**src/rtl/serial_frame_tx_pkg.sv**
```systemverilog
// Shared definitions for the serial frame transmitter: FSM encodings, line levels
// and the registered output bundle.
package serial_frame_tx_pkg;

  localparam logic [2:0] ST_IDLE   = 3'd0;
  localparam logic [2:0] ST_START  = 3'd1;
  localparam logic [2:0] ST_DATA   = 3'd2;
  localparam logic [2:0] ST_PARITY = 3'd3;
  localparam logic [2:0] ST_STOP   = 3'd4;

  localparam logic LINE_IDLE = 1'b1;
  localparam logic START_LVL = 1'b0;

  typedef struct packed {
    logic serial;
    logic frame_act;
    logic done;
    logic ready;
  } line_out_t;

  // Reset/recovery keeps the line high but withholds ready for one edge.
  localparam line_out_t OUT_RESET = '{serial: LINE_IDLE, frame_act: 1'b0, done: 1'b0, ready: 1'b0};
  localparam line_out_t OUT_IDLE  = '{serial: LINE_IDLE, frame_act: 1'b0, done: 1'b0, ready: 1'b1};
  localparam line_out_t OUT_START = '{serial: START_LVL, frame_act: 1'b1, done: 1'b0, ready: 1'b0};

endpackage

```
**src/rtl/serial_frame_tx_bit_tick.sv**
```systemverilog
// Bit-time counter: counts 0..CLKS_PER_BIT-1 while enabled and flags the last
// cycle of each serial bit.
module bit_tick_counter #(
  parameter int CLKS_PER_BIT = 4,
  localparam int CW = $clog2(CLKS_PER_BIT + 1)
) (
  input  logic          clk,
  input  logic          reset,
  input  logic          i_clear,
  input  logic          i_enable,
  output logic [CW-1:0] o_count,
  output logic          o_bit_end
);

  localparam logic [CW-1:0] LAST = CW'(CLKS_PER_BIT - 1);

  logic [CW-1:0] r_count;

  // NOTE: sequential state uses non-blocking assignments so every register
  // samples the pre-edge values, independent of block ordering.
  always_ff @(posedge clk or posedge reset) begin
    if (reset) begin
      r_count <= '0;
    end else if (i_clear) begin
      r_count <= '0;
    end else if (i_enable) begin
      r_count <= (r_count == LAST) ? '0 : r_count + 1'b1;
    end
  end

  assign o_count   = r_count;
  assign o_bit_end = i_enable && !i_clear && (r_count == LAST);

endmodule

```
**src/rtl/serial_frame_tx.sv**
```systemverilog
// Serial frame transmitter: valid/ready word in, start + LSB-first data +
// optional even parity + stop out on one line, with fully registered outputs.
module serial_frame_tx
  import serial_frame_tx_pkg::*;
#(
  parameter int DATA_W       = 8,
  parameter int PARITY_EN    = 1,
  parameter int CLKS_PER_BIT = 4
) (
  input  logic              clk,
  input  logic              reset,
  input  logic              tx_valid,
  input  logic [DATA_W-1:0] tx_data,
  output logic              tx_ready,
  output logic              serial_out,
  output logic              frame_act,
  output logic              tx_done
);

  localparam int CW = $clog2(CLKS_PER_BIT + 1);
  localparam int IW = $clog2(DATA_W + 1);

  localparam logic [IW-1:0] LAST_IDX = IW'(DATA_W - 1);
  localparam bit            ONE_CLK  = (CLKS_PER_BIT == 1);
  localparam logic [CW-1:0] PRE_LAST = (CLKS_PER_BIT > 1) ? CW'(CLKS_PER_BIT - 2) : '0;

  logic [2:0]        r_state,  w_state_nx;
  logic [DATA_W-1:0] r_shift,  w_shift_nx;
  logic [IW-1:0]     r_idx,    w_idx_nx;
  logic              r_parity, w_parity_nx;
  line_out_t         r_out,    w_out_nx;

  logic          w_active;
  logic          w_handshake;
  logic          w_bit_end;
  logic          w_stop_pre_last;
  logic [CW-1:0] w_count;

  assign w_active    = r_state inside {ST_START, ST_DATA, ST_PARITY, ST_STOP};
  assign w_handshake = tx_valid && r_out.ready && (r_state == ST_IDLE);

  bit_tick_counter #(
    .CLKS_PER_BIT (CLKS_PER_BIT)
  ) u_bit_tick (
    .clk       (clk),
    .reset     (reset),
    .i_clear   (!w_active),
    .i_enable  (w_active),
    .o_count   (w_count),
    .o_bit_end (w_bit_end)
  );

  // tx_done is registered, so it is raised one edge before the final stop cycle.
  assign w_stop_pre_last = (CLKS_PER_BIT > 1) && (w_count == PRE_LAST);

  // NOTE: every always_comb output gets a default first; a path that skips an
  // assignment would otherwise infer a latch.
  always_comb begin
    w_state_nx    = r_state;
    w_shift_nx    = r_shift;
    w_idx_nx      = r_idx;
    w_parity_nx   = r_parity;
    w_out_nx      = r_out;
    w_out_nx.done = 1'b0;

    case (r_state)
      ST_IDLE: begin
        w_out_nx = OUT_IDLE;
        if (w_handshake) begin
          w_state_nx  = ST_START;
          w_shift_nx  = tx_data;
          w_parity_nx = ^tx_data;
          w_idx_nx    = '0;
          w_out_nx    = OUT_START;
        end
      end

      ST_START: begin
        if (w_bit_end) begin
          w_state_nx      = ST_DATA;
          w_out_nx.serial = r_shift[0];
        end
      end

      ST_DATA: begin
        if (w_bit_end) begin
          if (r_idx == LAST_IDX) begin
            if (PARITY_EN != 0) begin
              w_state_nx      = ST_PARITY;
              w_out_nx.serial = r_parity;
            end else begin
              w_state_nx      = ST_STOP;
              w_out_nx.serial = LINE_IDLE;
              w_out_nx.done   = ONE_CLK;
            end
          end else begin
            w_idx_nx        = r_idx + 1'b1;
            w_shift_nx      = r_shift >> 1;
            w_out_nx.serial = w_shift_nx[0];
          end
        end
      end

      ST_PARITY: begin
        if (w_bit_end) begin
          w_state_nx      = ST_STOP;
          w_out_nx.serial = LINE_IDLE;
          w_out_nx.done   = ONE_CLK;
        end
      end

      ST_STOP: begin
        if (w_bit_end) begin
          w_state_nx = ST_IDLE;
          w_out_nx   = OUT_IDLE;
        end else begin
          w_out_nx.done = w_stop_pre_last;
        end
      end

      default: begin
        w_state_nx = ST_IDLE;
        w_out_nx   = OUT_RESET;
      end
    endcase
  end

  // NOTE: the data-path registers are reset too, so a frame abandoned by reset
  // leaves no stale word behind and simulation never sees X on them.
  always_ff @(posedge clk or posedge reset) begin
    if (reset) begin
      r_state  <= ST_IDLE;
      r_shift  <= '0;
      r_idx    <= '0;
      r_parity <= 1'b0;
      r_out    <= OUT_RESET;
    end else begin
      r_state  <= w_state_nx;
      r_shift  <= w_shift_nx;
      r_idx    <= w_idx_nx;
      r_parity <= w_parity_nx;
      r_out    <= w_out_nx;
    end
  end

  assign serial_out = r_out.serial;
  assign frame_act  = r_out.frame_act;
  assign tx_done    = r_out.done;
  assign tx_ready   = r_out.ready;

endmodule

```
**config.mk**
```make
export PLATFORM = ihp-sg13g2
export DESIGN_NAME = serial_frame_tx
export DESIGN_NICKNAME = d
export VERILOG_FILES = /design/src/rtl/serial_frame_tx_pkg.sv /design/src/rtl/serial_frame_tx_bit_tick.sv /design/src/rtl/serial_frame_tx.sv
export SDC_FILE = /design/constraint.sdc
export NUM_CORES = 1
export LEC_CHECK = 0
export ABC_AREA = 1
export BUFFER_PORTS_ARGS = -buffer_cell sg13g2_buf_2
export CAP_MARGIN = 0
export CELL_PAD_IN_SITES_DETAIL_PLACEMENT = 0
export CELL_PAD_IN_SITES_GLOBAL_PLACEMENT = 1
export CORE_MARGIN = 20
export CORE_UTILIZATION = 40
export CTS_CLUSTER_DIAMETER = 100
export DETAILED_ROUTE_END_ITERATION = 10
export MAX_ROUTING_LAYER = Metal4
export PLACE_DENSITY_LB_ADDON = 0.1
export SETUP_SLACK_MARGIN = 0.2
export SLEW_MARGIN = 20
export SYNTH_ARGS = -nofsm -noshare
export SYNTH_HDL_FRONTEND = slang
export SYNTH_SLANG_ARGS = --single-unit
```
**constraint.sdc**
```tcl
create_clock -name clk -period 0.98 [get_ports clk]
set_input_delay 0.098 -clock clk [delete_from_list [all_inputs] [get_ports clk]]
set_output_delay 0.098 -clock clk [all_outputs]
set_load 0.02 [all_outputs]
```
**ihp-sg13g2_excerpts/config.mk**
```make
# Excerpt of ihp-sg13g2/config.mk
# The design's config.mk overrides what is set with ?=.
export DONT_USE_CELLS += \
sg13g2_lgcp_1 \
sg13g2_sighold \
sg13g2_slgcp_1 \
sg13g2_dfrbp_2
export CORE_MARGIN ?= 17.5
export PLACE_DENSITY ?= 0.65
export MIN_ROUTING_LAYER    ?= Metal2
export MAX_ROUTING_LAYER    ?= Metal5
```
**ihp-sg13g2_excerpts/tech.lef**
```lef
# Excerpt of ihp-sg13g2/lef/sg13g2_tech.lef
LAYER Metal1
  TYPE ROUTING ;
  DIRECTION HORIZONTAL ;
  PITCH 0.42 ;
  WIDTH 0.16 ;
END Metal1
LAYER Metal2
  TYPE ROUTING ;
  DIRECTION VERTICAL ;
  PITCH 0.48 ;
  WIDTH 0.20 ;
END Metal2
LAYER Metal3
  TYPE ROUTING ;
  DIRECTION HORIZONTAL ;
  PITCH 0.42 ;
  WIDTH 0.20 ;
END Metal3
LAYER Metal4
  TYPE ROUTING ;
  DIRECTION VERTICAL ;
  PITCH 0.48 ;
  WIDTH 0.20 ;
END Metal4
LAYER Metal5
  TYPE ROUTING ;
  DIRECTION HORIZONTAL ;
  PITCH 0.42 ;
  WIDTH 0.20 ;
END Metal5
# Excerpt of ihp-sg13g2/lef/sg13g2_stdcell.lef
SITE CoreSite
  CLASS CORE ;
  SIZE 0.48 BY 3.78 ;
END CoreSite
```
**ihp-sg13g2_excerpts/setRC.tcl**
```tcl
# Excerpt of ihp-sg13g2/setRC.tcl
# Resistance in kohm and capacitance in pF, per um of wire. Final timing uses extracted values instead.
set_layer_rc -layer Metal2 -resistance 2.53519E-03 -capacitance 1.69121E-04
set_layer_rc -layer Metal3 -resistance 1.54329E-03 -capacitance 1.82832E-04
set_layer_rc -layer Metal4 -resistance 6.31424E-04 -capacitance 1.66454E-04
set_layer_rc -layer Metal5 -resistance 6.84051E-04 -capacitance 8.57431E-05
set_wire_rc -signal -resistance 2.07259E-03 -capacitance 1.73072E-04
set_wire_rc -clock -resistance 2.48603E-03 -capacitance 1.44812E-04
```
**ihp-sg13g2_excerpts/cells.lib**
```liberty
/* Excerpt of the cell library that the flow read, with its values unchanged. Cells: for some kinds
   of gate, the type with the most total area after synthesis (run 1). It also covers part of the
   worst setup path after synthesis (run 1). Delay tables are given for some arcs of that path, cut
   to the rows and columns near its slews and loads. Everything else is left out. */
/* ihp-sg13g2/lib/sg13g2_stdcell_typ_1p20V_25C.lib */
library (sg13g2_stdcell_typ_1p20V_25C) {
  delay_model : table_lookup;
  capacitive_load_unit (1,pf);
  leakage_power_unit : "1pW";
  time_unit : "1ns";
  voltage_unit : "1V";
  input_threshold_pct_fall : 50;
  input_threshold_pct_rise : 50;
  nom_temperature : 25;
  nom_voltage : 1.2;
  output_threshold_pct_fall : 50;
  output_threshold_pct_rise : 50;
  slew_lower_threshold_pct_fall : 20;
  slew_lower_threshold_pct_rise : 20;
  slew_upper_threshold_pct_fall : 80;
  slew_upper_threshold_pct_rise : 80;
  operating_conditions (sg13g2_stdcell_typ_1p20V_25C) {
    process : 1;
    temperature : 25;
    voltage : 1.2;
  }
  lu_table_template (TIMING_DELAY_7x7ds1) {
    variable_1 : input_net_transition;
    variable_2 : total_output_net_capacitance;
  }
  cell (sg13g2_buf_2) {
    area : 9.072;
    pin (X) {
      direction : "output";
      function : "A";
      timing () {
        related_pin : "A";
        timing_sense : positive_unate;
        timing_type : combinational;
        cell_rise (TIMING_DELAY_7x7ds1) {
          index_1 ("0.0966, 0.174");
          index_2 ("0.001, 0.0468");
          values ( \
            "0.0935084, 0.164723", \
            "0.117733, 0.190429" \
          );
        }
      }
    }
    pin (A) {
      direction : "input";
      capacitance : 0.00261926;
    }
  }
  cell (sg13g2_dfrbpq_1) {
    area : 48.9888;
    cell_leakage_power : 510.516;
    pin (Q) {
      direction : "output";
      function : "IQ";
      timing () {
        related_pin : "CLK";
        timing_sense : non_unate;
        timing_type : rising_edge;
        cell_fall (TIMING_DELAY_7x7ds1) {
          index_1 ("0.0186, 0.0966, 0.174");
          index_2 ("0.001, 0.0234");
          values ( \
            "0.154285, 0.209118", \
            "0.191894, 0.246853", \
            "0.217177, 0.272107" \
          );
        }
      }
    }
    pin (CLK) {
      direction : "input";
      capacitance : 0.00276968;
    }
    pin (D) {
      direction : "input";
      capacitance : 0.00141962;
    }
    pin (RESET_B) {
      direction : "input";
      capacitance : 0.00508666;
    }
    ff (IQ,IQN) {
      clear : "RESET_B'";
      clocked_on : "CLK";
      next_state : "D";
    }
  }
  cell (sg13g2_inv_1) {
    area : 5.4432;
    cell_leakage_power : 63.0032;
    pin (Y) {
      direction : "output";
      function : "!(A)";
    }
    pin (A) {
      direction : "input";
      capacitance : 0.00286745;
    }
  }
  cell (sg13g2_nand2_1) {
    area : 7.2576;
    cell_leakage_power : 81.2456;
    pin (Y) {
      direction : "output";
      function : "!(A*B)";
      timing () {
        related_pin : "B";
        timing_sense : negative_unate;
        timing_type : combinational;
        cell_rise (TIMING_DELAY_7x7ds1) {
          index_1 ("0.0186, 0.0966");
          index_2 ("0.001, 0.0234, 0.039");
          values ( \
            "0.0264791, 0.090237, 0.133536", \
            "0.0522366, 0.133473, 0.178013" \
          );
        }
      }
    }
    pin (A) {
      direction : "input";
      capacitance : 0.00288593;
    }
    pin (B) {
      direction : "input";
      capacitance : 0.00297812;
    }
  }
  cell (sg13g2_nand2_2) {
    area : 10.8864;
    pin (Y) {
      direction : "output";
      function : "!(A*B)";
      timing () {
        related_pin : "A";
        timing_sense : negative_unate;
        timing_type : combinational;
        cell_fall (TIMING_DELAY_7x7ds1) {
          index_1 ("0.0186, 0.0966, 0.174");
          index_2 ("0.001, 0.0468");
          values ( \
            "0.027759, 0.128487", \
            "0.0486642, 0.169885", \
            "0.0604594, 0.205843" \
          );
        }
      }
    }
    pin (A) {
      direction : "input";
      capacitance : 0.00559162;
    }
    pin (B) {
      direction : "input";
      capacitance : 0.00571313;
    }
  }
  cell (sg13g2_nand3_1) {
    area : 9.072;
    pin (Y) {
      direction : "output";
      function : "!(A*B*C)";
      timing () {
        related_pin : "C";
        timing_sense : negative_unate;
        timing_type : combinational;
        cell_fall (TIMING_DELAY_7x7ds1) {
          index_1 ("0.0186, 0.0966");
          index_2 ("0.001, 0.0234, 0.039");
          values ( \
            "0.0571511, 0.192513, 0.285443", \
            "0.0828929, 0.223763, 0.317191" \
          );
        }
      }
    }
    pin (A) {
      direction : "input";
      capacitance : 0.00287977;
    }
    pin (B) {
      direction : "input";
      capacitance : 0.00300949;
    }
    pin (C) {
      direction : "input";
      capacitance : 0.00297917;
    }
  }
  cell (sg13g2_nor2_1) {
    area : 7.2576;
    cell_leakage_power : 82.9235;
    pin (Y) {
      direction : "output";
      function : "!(A+B)";
    }
    pin (A) {
      direction : "input";
      capacitance : 0.00304068;
    }
    pin (B) {
      direction : "input";
      capacitance : 0.00291906;
    }
  }
  cell (sg13g2_nor2_2) {
    area : 10.8864;
    pin (Y) {
      direction : "output";
      function : "!(A+B)";
      timing () {
        related_pin : "B";
        timing_sense : negative_unate;
        timing_type : combinational;
        cell_rise (TIMING_DELAY_7x7ds1) {
          index_1 ("0.0186, 0.0966");
          index_2 ("0.001, 0.0234");
          values ( \
            "0.0310609, 0.0993172", \
            "0.0515849, 0.133242" \
          );
        }
      }
    }
    pin (A) {
      direction : "input";
      capacitance : 0.00580332;
    }
    pin (B) {
      direction : "input";
      capacitance : 0.00560432;
    }
  }
  cell (sg13g2_o21ai_1) {
    area : 9.072;
    pin (Y) {
      direction : "output";
      function : "!((A1+A2)*B1)";
      timing () {
        related_pin : "A1";
        timing_sense : negative_unate;
        timing_type : combinational;
        cell_rise (TIMING_DELAY_7x7ds1) {
          index_1 ("0.0186, 0.0966, 0.174");
          index_2 ("0.001, 0.0234");
          values ( \
            "0.0668415, 0.223627", \
            "0.0953483, 0.256032", \
            "0.113884, 0.283765" \
          );
        }
      }
    }
    pin (A1) {
      direction : "input";
      capacitance : 0.00337155;
    }
    pin (A2) {
      direction : "input";
      capacitance : 0.0033406;
    }
    pin (B1) {
      direction : "input";
      capacitance : 0.00320963;
    }
  }
}
```
======== Word-level counts from Yosys, hierarchy flattened ========
Index checks and enable logic that the tools add are counted.
word-level totals
  flip-flop bits (word level) ............. 23
  latch bits .............................. 0
  memory bits (writable) .................. 0
  bits in read-only memories .............. 0
  word-level logic and storage cells ...... 67
  memories ................................ 0
operators by class
  $add $sub $neg .......................... 2
  multipliers ............................. 0
  div/mod/pow operators ................... 0
  magnitude comparators ................... 0
  equality and inequality tests ........... 14
  shift-type cells ........................ 0
  multiplexer cells ....................... 28
  bitwise operators ....................... 1
  reduce and logical (&&, ||, !) cells .... 13
operators by type and width
  cell                   count
  $mux W3                8
  $mux W8                3
  $mux W4                4
  $pmux W8 S2            1
  $pmux W3 S5            1
  $eq A3 B2 Y1 const B   4
  $ne A2 B1 Y1 const B   5
  $pmux W4 S2            1
  $reduce_and A4 Y1      2
  $reduce_xor A8 Y1      1
  $pmux W1 S3            2
  $reduce_and A6 Y1      1
  $mux W1                5
  $pmux W1 S5            1
  $add A4 B1 Y4 const B  1
  $eq A4 B3 Y1 const B   1
  $ne A2 B2 Y1 const B   2
  $reduce_and A2 Y1      2
  $reduce_bool A4 Y1     1
  $add A3 B1 Y3 const B  1
  $eq A3 B1 Y1 const B   1
  $eq A3 B3 Y1 const B   1
  $logic_and A1 B1 Y1    3
  $logic_not A3 Y1       1
  5 further kinds        5

======== Logic depth before layout (Yosys ltp) ========
Gate-level depths: netlist (run 1).
  depth in word-level cells ............... 5
  mapped depth ............................ 9

======== Modules after synthesis ========
From an unflattened synthesis (run 1), not the netlist that was laid out.
second synthesis, totals
  cell total of the unflattened synthesis .. 170
  area total of the unflattened synthesis .. 2393.2 sq um
modules (own cells, without submodules)
  module            times used  cells an instance  area each (sq um)  sequential area each (sq um)
  serial_frame_tx   1           153                2113.7             979.8
  bit_tick_counter  1           17                 279.4              147.0

======== Worst setup path before layout (run 1) ========
Ideal clock, no wire load.
  kind .................................... register to register
  start ................................... reg r_state[0]
  end ..................................... reg r_idx[2]
  arrival ................................. 0.840 ns
  data required time ...................... 0.861 ns
  setup slack ............................. 0.021 ns
  cell stages (with the launch flop) ...... 7
  path buffers ............................ 1
  clock period less this slack ............ 0.959 ns
  cells stage by stage .................... dfrbpq_1 nor2_2 nand2_2 o21ai_1 buf_2 nand3_1 nand2_1
on the way
  word-level cells in the longest chain between the ends .. 5
RTL lines
  item                                        line                            text
  start: declaration                          serial_frame_tx.sv:27           logic [2:0] r_state, w_state_nx;
  start signal: assignment                    serial_frame_tx.sv:138          r_state <= w_state_nx;
  $eq A3 B1 Y1, or another cell as far along  serial_frame_tx.sv:39           assign w_active = r_state inside {ST_START, ST_DATA, ST_PARITY, ST_STOP};
  $reduce_bool A4 Y1                          serial_frame_tx.sv:39
  $logic_and A1 B1 Y1                         serial_frame_tx_bit_tick.sv:32  assign o_bit_end = i_enable && !i_clear && (r_count == LAST);
  $ne A2 B1 Y1 (no source line)               n/a
  $reduce_and A4 Y1 (no source line)          n/a
  end signal: assignment                      serial_frame_tx.sv:140          r_idx <= w_idx_nx;
  end: declaration                            serial_frame_tx.sv:29           logic [IW-1:0] r_idx, w_idx_nx;
Parallel ways exist; a longest one is shown, timed or not.
A chain may end at the register's enable or synchronous reset.

======== Worst setup path after layout (run 1) ========
  start ................................... reg r_state[0]
  end ..................................... reg r_state[0]
on the way
  word-level cells in the longest chain between the ends .. 5
RTL lines
  item                                        line
  $eq A3 B1 Y1, or another cell as far along  serial_frame_tx.sv:39, serial_frame_tx.sv:66
  $reduce_bool A4 Y1                          serial_frame_tx.sv:39
  $logic_and A1 B1 Y1                         serial_frame_tx_bit_tick.sv:32
  $ne A2 B1 Y1 (no source line)               n/a
  $reduce_and A6 Y1 (no source line)          n/a
Parallel ways exist; a longest one is shown, timed or not.

======== The excerpt's cells in the synthesized netlist (run 1) ========
instances and area
  cell              count  area (sq um)
  dfrbpq_1          23     1126.7
  nand2_1           58     420.9
  nand3_1           16     145.2
  inv_1             20     108.9
  nor2_1            14     101.6
  o21ai_1           10     90.7
  buf_2             2      18.1
  nand2_2           1      10.9
  nor2_2            1      10.9
  other types (11)  27     299.3
  total             172    2333.3

======== Slew, load and delay along the worst setup path after synthesis (run 1) ========
Ideal clock, no wire load.
start of the path
  kind .................................... register to register
  clock arrival at the launching flip-flop .. 0.0000 ns
arcs
  cell      pins      edge in and out  slew at the input (ns)  fanout  load (pF)  arc delay (ns)  output arrival (ns)
  dfrbpq_1  CLK -> Q  rise -> fall     0.0000                  6       0.0201     0.1920          0.1920
  nor2_2    B -> Y    fall -> rise     0.0692                  3       0.0117     0.0812          0.2732
  nand2_2   A -> Y    rise -> fall     0.0734                  9       0.0258     0.1048          0.3780
  o21ai_1   A1 -> Y   fall -> rise     0.0935                  4       0.0118     0.1714          0.5494
  buf_2     A -> X    rise -> rise     0.1545                  10      0.0311     0.1592          0.7087
  nand3_1   C -> Y    rise -> fall     0.0767                  1       0.0029     0.0879          0.7966
  nand2_1   B -> Y    fall -> rise     0.0672                  1       0.0014     0.0439          0.8405
at the end point
  arrival ................................. 0.8405 ns
  data required time ...................... 0.8612 ns
  setup slack ............................. 0.0208 ns

==> results of run 1 <==
[sequential cells by signal, summed over array words and instances (netlist names)]
signal,count
serial_out,1
tx_ready,1
r_parity,1
frame_act,1
r_shift,8
r_idx,4
u_bit_tick.o_count,3
r_state,3
tx_done,1
[area by class of cell]
cell class                 instances  area [sq um]  share of cell area (%)
inverter                          20           129                    4.21
clock inverter                     1          5.44                   0.178
sequential                        23          1140                    37.1
timing repair buffer              48           503                    16.4
clock buffer                       5          72.6                    2.37
multi-input combinational        125          1220                    39.7
[routing by layer]
metal,global-route usage (%),up-vias
Metal1,-,658
Metal2,11.6,499
Metal3,6.98,16
Metal4,0,0
Metal5,-,-
[where the power goes]
part           switching, mW  internal [mW]
sequential             0.150           1.81
combinational           1.16          0.999
clock                  0.190          0.191
[timing repair]
item / in CTS / in global routing
pin swaps: 19 / 13
endpoints found under the setup margin: 23 / 23
gates resized for setup: 22 / 41
setup buffers: 5 / 3
[kinds of logic (layout without fill, tap and decap cells)]
kind of cell | count (synthesis) | after routing
and+or+nand+nor | 101 | 101
DFF | 23 | 23
xor gates and xnor gates | 9 | 9
buffers and inverters | 24 | 74
AOI/OAI and AO/OA | 15 | 15
[worst paths after layout]
check / from / end / slack (ns) / cells after the start
max reg2reg: r_state[0] / r_state[0] / -0.02 / 10
min in group asynchronous: reset / r_state[2] / 0.23 / 2
max: r_state[0] / r_state[0] / -0.02 / 10
min reg2reg: r_shift[3] / r_shift[3] / 0.29 / 2
min: tx_data[7] / r_shift[7] / 0.15 / 4
max in group asynchronous: reset / r_shift[3] / 0.50 / 3
[per-stage QoR]
stage	setup slack, ns	instance area, sq um	hold slack [ns]
2_1_floorplan	0.0374	2340	0.259
3_3_place_gp	-0.00504	2650	0.278
3_5_place_dp	-0.00643	2650	0.283
4_1_cts	0.0144	2850	0.146
5_1_grt	-0.0741	3060	0.172
6_report	-0.0154	3060	0.153
[cell usage after synthesis, types with 2 or more instances]
| library cell | n |
|---|---|
| nand2_1 | 58 |
| dfrbpq_1 | 23 |
| inv_1 | 20 |
| nand3_1 | 16 |
| nor2_1 | 14 |
| o21ai_1 | 10 |
| xnor2_1 | 6 |
| nor3_1 | 5 |
| a21oi_1 | 3 |
| nor2b_1 | 3 |
| xor2_1 | 3 |
| buf_1 | 2 |
| buf_2 | 2 |
[worst register-to-register path, delay by kind of cell (launching register included)]
kind	cells	stage delay (ns)
compound gates	2	0.14
buf+inv	5	0.38
flops	1	0.19
simple gates	3	0.16
==> impl_metrics.py, run 1 <==
metrics = {
    "critical_path": {
        "critPathMaxStageDelay_ns": 0.19,
        "worst_path_dominant_cell_family": "buffers and inverters",
        "worstPathCellList": "buf_2, buf_8, buf_16, inv_8, a21oi_2, o21ai_1, buf_2, nand2_2, nand2_1, nand2_1",
        "crit_arrival_ns": 1.07,
        "worst_path_max_delay_cell": "dfrbpq_2",
        "cp_num_buf_inv": 5,
        "critPathLaunchType": "flop",
        "cp_max_fo": 6,
        "required_ns": 1.05,
        "worstSetupEndpointType": "flop",
        "crit_type": "flop to flop",
    },
    "place": {
        "dp_cells": 208,
        "gp_congestion": 0.598,
        "place_hpwl_um": 3290,
        "portBuffers": 14,
    },
    "timing": {
        "setup_viol": 6,
        "fin_crit_ns": 0.995,
        "finalHoldViolCount": 0,
        "grt_setup_unrepaired": "true",
        "slew_headroom_pct": 92.5,
        "drv_fanout": 0,
        "finalClockSkew_ns": 0.00398,
        "worstMarginPinSlew_ns": 0.189,
        "max_freq_mhz": 1000,
        "setup_ws_ns": -0.0154,
        "slew_viol_final": 0,
        "finalSetupTns_ns": -0.0355,
        "fin_crit_sh_pct": 102,
    },
    "drt": {
        "wl_metal3_um": 1800,
        "highest_layer": "Metal4",
        "antenna_left": 0,
        "drc_errors": 0,
        "metal4_length_um": 103,
        "drt_first_pass_iters": 4,
        "drtIter0Drc": 59,
        "wirelength_um": 4510,
        "wire_per_inst_um": 20.3,
        "wl_metal2_um": 2600,
        "viasPerCell": 5.28,
        "vias": 1173,
    },
    "clocking": {
        "clk_latency_ns": 0.19,
        "clockBufferDepth": 2,
        "htreeDepth": 2,
        "path_clk_slew_ns": 0.04,
        "numCtsBuffers": 5,
        "ctsHoldBuffers": 0,
        "clkSinkCount": 23,
        "root_buffer": "buf_4",
        "cts_tree": "done",
    },
    "synth": {
        "syn-num-nets": 183,
        "synthSimpleGateAreaFrac_pct": 34.0,
        "ys_ff_latch": 23,
        "syn_inst": 172,
        "synth.area.top_cells": "dfrbpq_1, nand2_1, nand3_1",
        "avgSynthCellArea_sq_um": 13.6,
        "syn_area_sq_um": 2330,
        "muxShareOfSynthArea_pct": 0,
        "synth_compound_area_share_pct": 6.06,
        "synth_comb_area_leader": "simple AND/OR/NAND/NOR gates",
        "yosysSeqAreaShare_pct": 48.3,
        "synth_cell_types": 20,
        "yosysTopAreaCellShare_pct": 48.3,
        "synth_warnings": 1,
        "synthFlopType": "dfrbpq_1",
        "synth-xor-area-share_pct": 5.60,
        "synth_top_area_cell": "dfrbpq_1",
    },
    "min_path": {
        "min-delay-path-class": "primary input to flop",
    },
    "floorplanning": {
        "ios": 15,
        "rows": 19,
        "chipWidth_um": 116,
        "die-area_sq_um": 13500,
        "start_util_pct": 42.8,
        "well_tap_count": 0,
        "core-area_sq_um": 5450,
        "dieHeight_um": 116,
    },
    "power_and_ir_drop": {
        "power_mw": 4.50,
        "p_leak_nw": 163,
        "ir_drop_mv": 9.06,
        "p_per_area_nw_per_um2": 1470,
    },
    "finish": {
        "diodes": 0,
        "drive_gt1_share_pct": 39.2,
        "stdcell_count": 222,
        "fin_util_pct": 56.2,
        "mostFrequentLayoutCell": "nand2_1",
        "areaGrowthSynthToFinish_pct": 31.2,
        "fin_nets": 234,
        "final_cell_mix": "nand2_1, buf_2, nand2_2, dfrbpq_1",
        "fillCellCount": 330,
    },
    "outcome": {
        "violations": "setup timing",
        "status": "finished with violations",
    },
    "global_routing": {
        "grt_pass1_wl_um": 6980,
        "antenna_found_initial": 0,
        "grt_max_degree": 9,
        "track_usage_pct": 6.28,
        "grt_overflow": 0,
        "grt_pass1_vias": 1229,
    },
    "run": {
        "cap_viol_max_count": 0,
    },
}
No activity file was read; power rests on OpenSTA's default activity.
==> inputs of run 2 (changes only) <==
CORE_UTILIZATION = 30   (was 40)
GPL_TIMING_DRIVEN = 0   (was not set)
==> run 2 against run 1 <==
Effect of this change:
- wire length is 8.4% higher
- critical endpoint unchanged
- global-route usage is 0.21 points lower
- power is 8.2% higher
- register-to-register slack worse by 0.12 ns
- non-clock buffer count is 16 higher
- the run still ends with setup timing unresolved
- cell count is 7.2% higher
==> impl_metrics.py, run 2 (same netlist as run 1, synthesis figures left out) <==
metrics = {
    "timing": {
        "fin_crit_ns": 1.12,
        "fin_crit_sh_pct": 114,
        "worstMarginPinSlew_ns": 0.235,
        "setup_viol": 16,
        "slew_viol_final": 0,
        "finalHoldViolCount": 0,
        "finalSetupTns_ns": -0.958,
        "drv_fanout": 0,
        "setup_ws_ns": -0.139,
        "finalClockSkew_ns": 0.00204,
        "max_freq_mhz": 894,
        "slew_headroom_pct": 90.6,
        "grt_setup_unrepaired": "true",
    },
    "global_routing": {
        "grt_pass1_wl_um": 7840,
        "grt_pass1_vias": 1317,
        "grt_overflow": 0,
        "grt_max_degree": 9,
        "antenna_found_initial": 0,
        "track_usage_pct": 6.08,
    },
    "finish": {
        "areaGrowthSynthToFinish_pct": 37.7,
        "drive_gt1_share_pct": 32.8,
        "diodes": 0,
        "fin_nets": 250,
        "stdcell_count": 238,
        "fin_util_pct": 44.0,
        "reg_top3": "r_shift: 8 flops, r_idx: 4 flops",
        "largest-register": "r_shift",
        "fillCellCount": 452,
        "final_cell_mix": "nand2_1, buf_1, nand2_2, buf_2, inv_1",
        "postLayoutCellArea_sq_um": 3210,
        "mostFrequentLayoutCell": "nand2_1",
        "largest_reg_flops": 8,
    },
    "critical_path": {
        "worstSetupEndpointType": "flop",
        "crit_type": "flop to flop",
        "cp_num_buf_inv": 9,
        "critPathMaxStageDelay_ns": 0.20,
        "worstPathCellList": "nor2_2, buf_1, buf_1, buf_1, buf_1, buf_1, buf_1, buf_1, buf_1, buf_1, nand3_1, nand2_1",
        "critPathLaunchType": "flop",
        "cp_max_fo": 3,
        "required_ns": 1.06,
        "crit_arrival_ns": 1.20,
        "path_common_cell": "buf_1",
        "worst_path_dominant_cell_family": "buffers and inverters",
        "worst_path_max_delay_cell": "dfrbpq_2",
    },
    "min_path": {
        "min-delay-path-class": "primary input to flop",
    },
    "power_and_ir_drop": {
        "p_seq_share_pct": 40.4,
        "clockPowerShare_pct": 8.4,
        "pwr-share-comb_pct": 51.2,
        "netSwitchingPower_mw": 1.61,
        "power_mw": 4.87,
        "intPower_mw": 3.26,
        "p_per_area_nw_per_um2": 1510,
        "swShare_pct": 33.0,
        "p_leak_nw": 275,
        "ir_drop_mv": 11.8,
    },
    "place": {
        "gp_congestion": 0.553,
        "place_hpwl_um": 3240,
        "place_area_sq_um": 2530,
        "dp_cells": 195,
        "portBuffers": 14,
    },
    "outcome": {
        "status": "finished with violations",
        "violations": "setup timing",
    },
    "clocking": {
        "cts_tree": "done",
        "htreeDepth": 2,
        "root_buffer": "buf_4",
        "numCtsBuffers": 5,
        "clockBufferDepth": 2,
        "clk_latency_ns": 0.19,
        "path_clk_slew_ns": 0.05,
        "clkSinkCount": 23,
        "ctsHoldBuffers": 0,
    },
    "drt": {
        "wire_per_inst_um": 20.5,
        "viasPerCell": 5.34,
        "drc_errors": 0,
        "antenna_left": 0,
        "drt_first_pass_iters": 4,
        "wirelength_um": 4890,
        "drtIter0Drc": 83,
        "vias": 1272,
    },
    "floorplanning": {
        "chipWidth_um": 128,
        "dieHeight_um": 128,
        "well_tap_count": 0,
        "core-area_sq_um": 7300,
        "rows": 22,
        "die-area_sq_um": 16400,
        "start_util_pct": 31.9,
        "ios": 15,
    },
    "run": {
        "cap_viol_max_count": 0,
    },
}
run 2: changes by cell type in the layout (fill, tap and decap cells not counted), sizes merged:
cell / previous run / this run
buf: 53 / 69
run 2: worst paths after layout:
check | from | end | slack, ns | depth (start not counted)
worst max-delay path | r_state[2] | r_state[0] | -0.14 | 12
worst min-delay path | tx_data[7] | r_shift[7] | 0.16 | 4
worst max register to register | r_state[2] | r_state[0] | -0.14 | 12
worst min register to register | u_bit_tick.o_count[0] | u_bit_tick.o_count[0] | 0.28 | 1
max in group asynchronous | reset | r_shift[5] | 0.42 | 4
min in group asynchronous | reset | r_state[2] | 0.25 | 3
run 2: area by class of cell:
class                   instances  area [sq um]  area share, %
plain buffers                   4          49.0           1.52
clock buffers                   5          72.6           2.26
clock inverters                 1          5.44          0.169
inverters                      20           114           3.56
multi-input cells             125          1200           37.4
flip-flops and latches         23          1140           35.4
repair buffers                 60           633           19.7
run 2: per-stage QoR:
step                      worst slack, ns  hold WS, ns
after floorplan                    0.0374        0.259
after global placement             -0.223        0.276
after detailed placement           -0.379        0.279
after CTS                         -0.0508        0.154
after global routing               -0.206        0.187
final                              -0.139        0.158
run 2: repair_timing:
item / in CTS / in global routing
setup endpoints to repair: 23 / 23
setup buffers: 33 / 4
pin swaps: 16 / 6
hold endpoints to repair: 0 / 0
resized for setup: 59 / 7
run 2: layer usage:
metal / up-vias / GRT usage [%] / wire [um]
Metal1: 694 / - / -
Metal2: 539 / 10.8 / 2520
Metal5: - / - / 0
Metal3: 39 / 7.08 / 2170
Metal4: 0 / 0 / 201
run 2: worst reg2reg max path: cells and delay by family (launching register included):
kind	cells	stage delay, ns
buffers and inverters	9	0.60
AND/OR/NAND/NOR	3	0.21
flip-flops	1	0.20
run 2: power groups by stage:
stage               sequential, mW  combinational [mW]  clock (mW)
finish                        1.97                2.49       0.410
detailed placement            1.96                1.39           0
CTS                           1.96                2.31       0.424
global placement              1.96                1.34           0
global route                  1.98                2.73       0.461
floorplan                     1.94               0.976           0
==> inputs of run 3 (changes only) <==
CORE_UTILIZATION = 40   (was 30)
SKIP_CTS_REPAIR_TIMING = 1   (was not set)
==> run 3 against run 2 <==
Effect of this change:
- the run still ends with setup timing unresolved
- combinational power is 11% lower
- first-iteration DRC count is 43% lower
- clock skew is 0.0014 ns higher
- global-route usage is 0.23 points higher
- via count is 7.2% lower
- sequential cell count stayed put
- non-clock buffer count is 20 lower
- largest power group unchanged
- critical endpoint is now r_shift[2]
- largest cell class unchanged
- wire length is 10% lower
- worst hold slack better by 0.0049 ns
- clock power is 2% lower
- critical path type unchanged
- sequential power hardly changed
==> impl_metrics.py, run 3 (same netlist as run 1, synthesis figures left out) <==
metrics = {
    "timing": {
        "worstMarginPinSlew_ns": 0.228,
        "slew_headroom_pct": 90.9,
        "setup_viol": 10,
        "fin_crit_sh_pct": 107,
        "fin_crit_ns": 1.05,
        "grt_setup_unrepaired": "true",
        "setup_ws_ns": -0.0720,
        "slew_viol_final": 0,
        "max_freq_mhz": 951,
        "finalHoldViolCount": 0,
        "drv_fanout": 0,
        "finalClockSkew_ns": 0.00344,
    },
    "finish": {
        "largest-register": "r_shift",
        "fin_nets": 230,
        "drive_gt1_share_pct": 33.0,
        "postLayoutCellArea_sq_um": 3020,
        "largest_reg_flops": 8,
        "fin_util_pct": 55.5,
        "diodes": 0,
        "mostFrequentLayoutCell": "nand2_1",
        "reg_top3": "r_shift: 8 flops, r_idx: 4 flops",
        "final_cell_mix": "nand2_1, nand2_2, buf_2, inv_1, dfrbpq_1",
        "areaGrowthSynthToFinish_pct": 29.5,
    },
    "outcome": {
        "status": "finished with violations",
        "violations": "setup timing",
    },
    "clocking": {
        "path_clk_slew_ns": 0.05,
        "numCtsBuffers": 5,
        "cts_tree": "done",
        "clockBufferDepth": 2,
        "htreeDepth": 2,
        "clkSinkCount": 23,
        "root_buffer": "buf_4",
        "clk_latency_ns": 0.19,
    },
    "min_path": {
        "min-delay-path-class": "primary input to flop",
        "hold_path_end": "r_shift[7]",
        "min-delay-start": "tx_data[7]",
        "min_path_cells": 4,
    },
    "critical_path": {
        "timing.rr.end": "r_shift[2]",
        "worst_path_max_delay_cell": "dfrbpq_2",
        "rrSetupSlack_ns": -0.07,
        "cp_max_fo": 8,
        "required_ns": 1.06,
        "crit_type": "flop to flop",
        "worstSetupEndpointType": "flop",
        "worst_path_dominant_cell_family": "simple AND/OR/NAND/NOR gates",
        "critPathLaunchType": "flop",
        "worstPathCellList": "nor2_2, nand2_2, o21ai_1, buf_2, buf_8, buf_16, nand3_1, nand2_2",
        "crit_arrival_ns": 1.13,
        "rr_worst_depth": 8,
        "r2r_start": "r_state[2]",
        "path_common_cell": "nand2_2",
        "critPathMaxStageDelay_ns": 0.20,
        "cp_num_buf_inv": 3,
    },
    "drt": {
        "vias": 1180,
        "wirelength_um": 4400,
        "wire_per_inst_um": 20.2,
        "antenna_left": 0,
        "drc_errors": 0,
        "drt_first_pass_iters": 4,
        "drtIter0Drc": 47,
        "viasPerCell": 5.41,
    },
    "floorplanning": {
        "well_tap_count": 0,
        "die-area_sq_um": 13500,
        "start_util_pct": 42.8,
        "chipWidth_um": 116,
        "ios": 15,
        "core-area_sq_um": 5450,
        "dieHeight_um": 116,
        "rows": 19,
    },
    "power_and_ir_drop": {
        "p_per_area_nw_per_um2": 1520,
        "p_leak_nw": 166,
        "power_mw": 4.58,
        "ir_drop_mv": 9.30,
    },
    "global_routing": {
        "use_metal4_pct": 0,
        "gr-usage-metal3_pct": 7.71,
        "grt_pass1_wl_um": 6960,
        "antenna_found_initial": 0,
        "grt_max_degree": 9,
        "grt_pass1_vias": 1244,
        "grt_util_metal2_pct": 10.7,
        "top_usage_layer": "Metal2",
        "track_usage_pct": 6.30,
        "grt_overflow": 0,
    },
    "place": {
        "portBuffers": 14,
        "gp_congestion": 0.595,
        "place_hpwl_um": 3180,
        "dp_slack_ns": -0.363,
        "place_area_sq_um": 2520,
    },
    "run": {
        "cap_viol_max_count": 0,
    },
}
-- run 3: metrics by stage --
stage               setup TNS (ns)  instances  hold slack, ns
floorplan                        0        172           0.259
global placement             -2.18        186           0.276
finish                      -0.594        218           0.163
CTS                          -3.72        200           0.156
global route                 -1.56        218           0.170
detailed placement           -3.48        194           0.281
-- run 3: power breakdown --
group	internal (mW)	total [mW]	switching (mW)
sequential	1.81	1.98	0.161
clock	0.191	0.400	0.209
combinational	1.10	2.21	1.10
-- run 3: area by class of cell --
| type | count | area (sq um) |
|---|---|---|
| Fill cell | 326 | 2420 |
| Multi-Input combinational cell | 125 | 1180 |
| Sequential cell | 23 | 1140 |
| Timing Repair Buffer | 40 | 452 |
| Inverter | 20 | 112 |
| Clock buffer | 5 | 72.6 |
| Buffer | 4 | 65.3 |
| Clock inverter | 1 | 5.44 |
-- run 3: how the worst max path moves through the flow --
stage	start	endpoint	slack, ns	cells after the start
after floorplan	r_state[0]	r_idx[0]	0.04	8
after global placement	r_state[0]	r_shift[4]	-0.22	6
after detailed placement	r_state[0]	r_shift[2]	-0.36	10
after CTS	r_state[0]	r_shift[2]	-0.38	10
after global routing	r_state[2]	r_shift[3]	-0.14	9
final	r_state[2]	r_shift[2]	-0.07	8
-- run 3: routing by layer --
metal   wire length, um  part of all wire [%]  vias up
Metal1                -                     -      647
Metal2             2450                    56      518
Metal3             1870                    43       15
Metal4               73                   1.7        0
Metal5                0                     0        -
-- run 3: tightest hold or removal path: stages --
cell	delay, ns
buf_2	0.07
nor2b_1	0.07
nand3_1	0.05
nand2_1	0.05
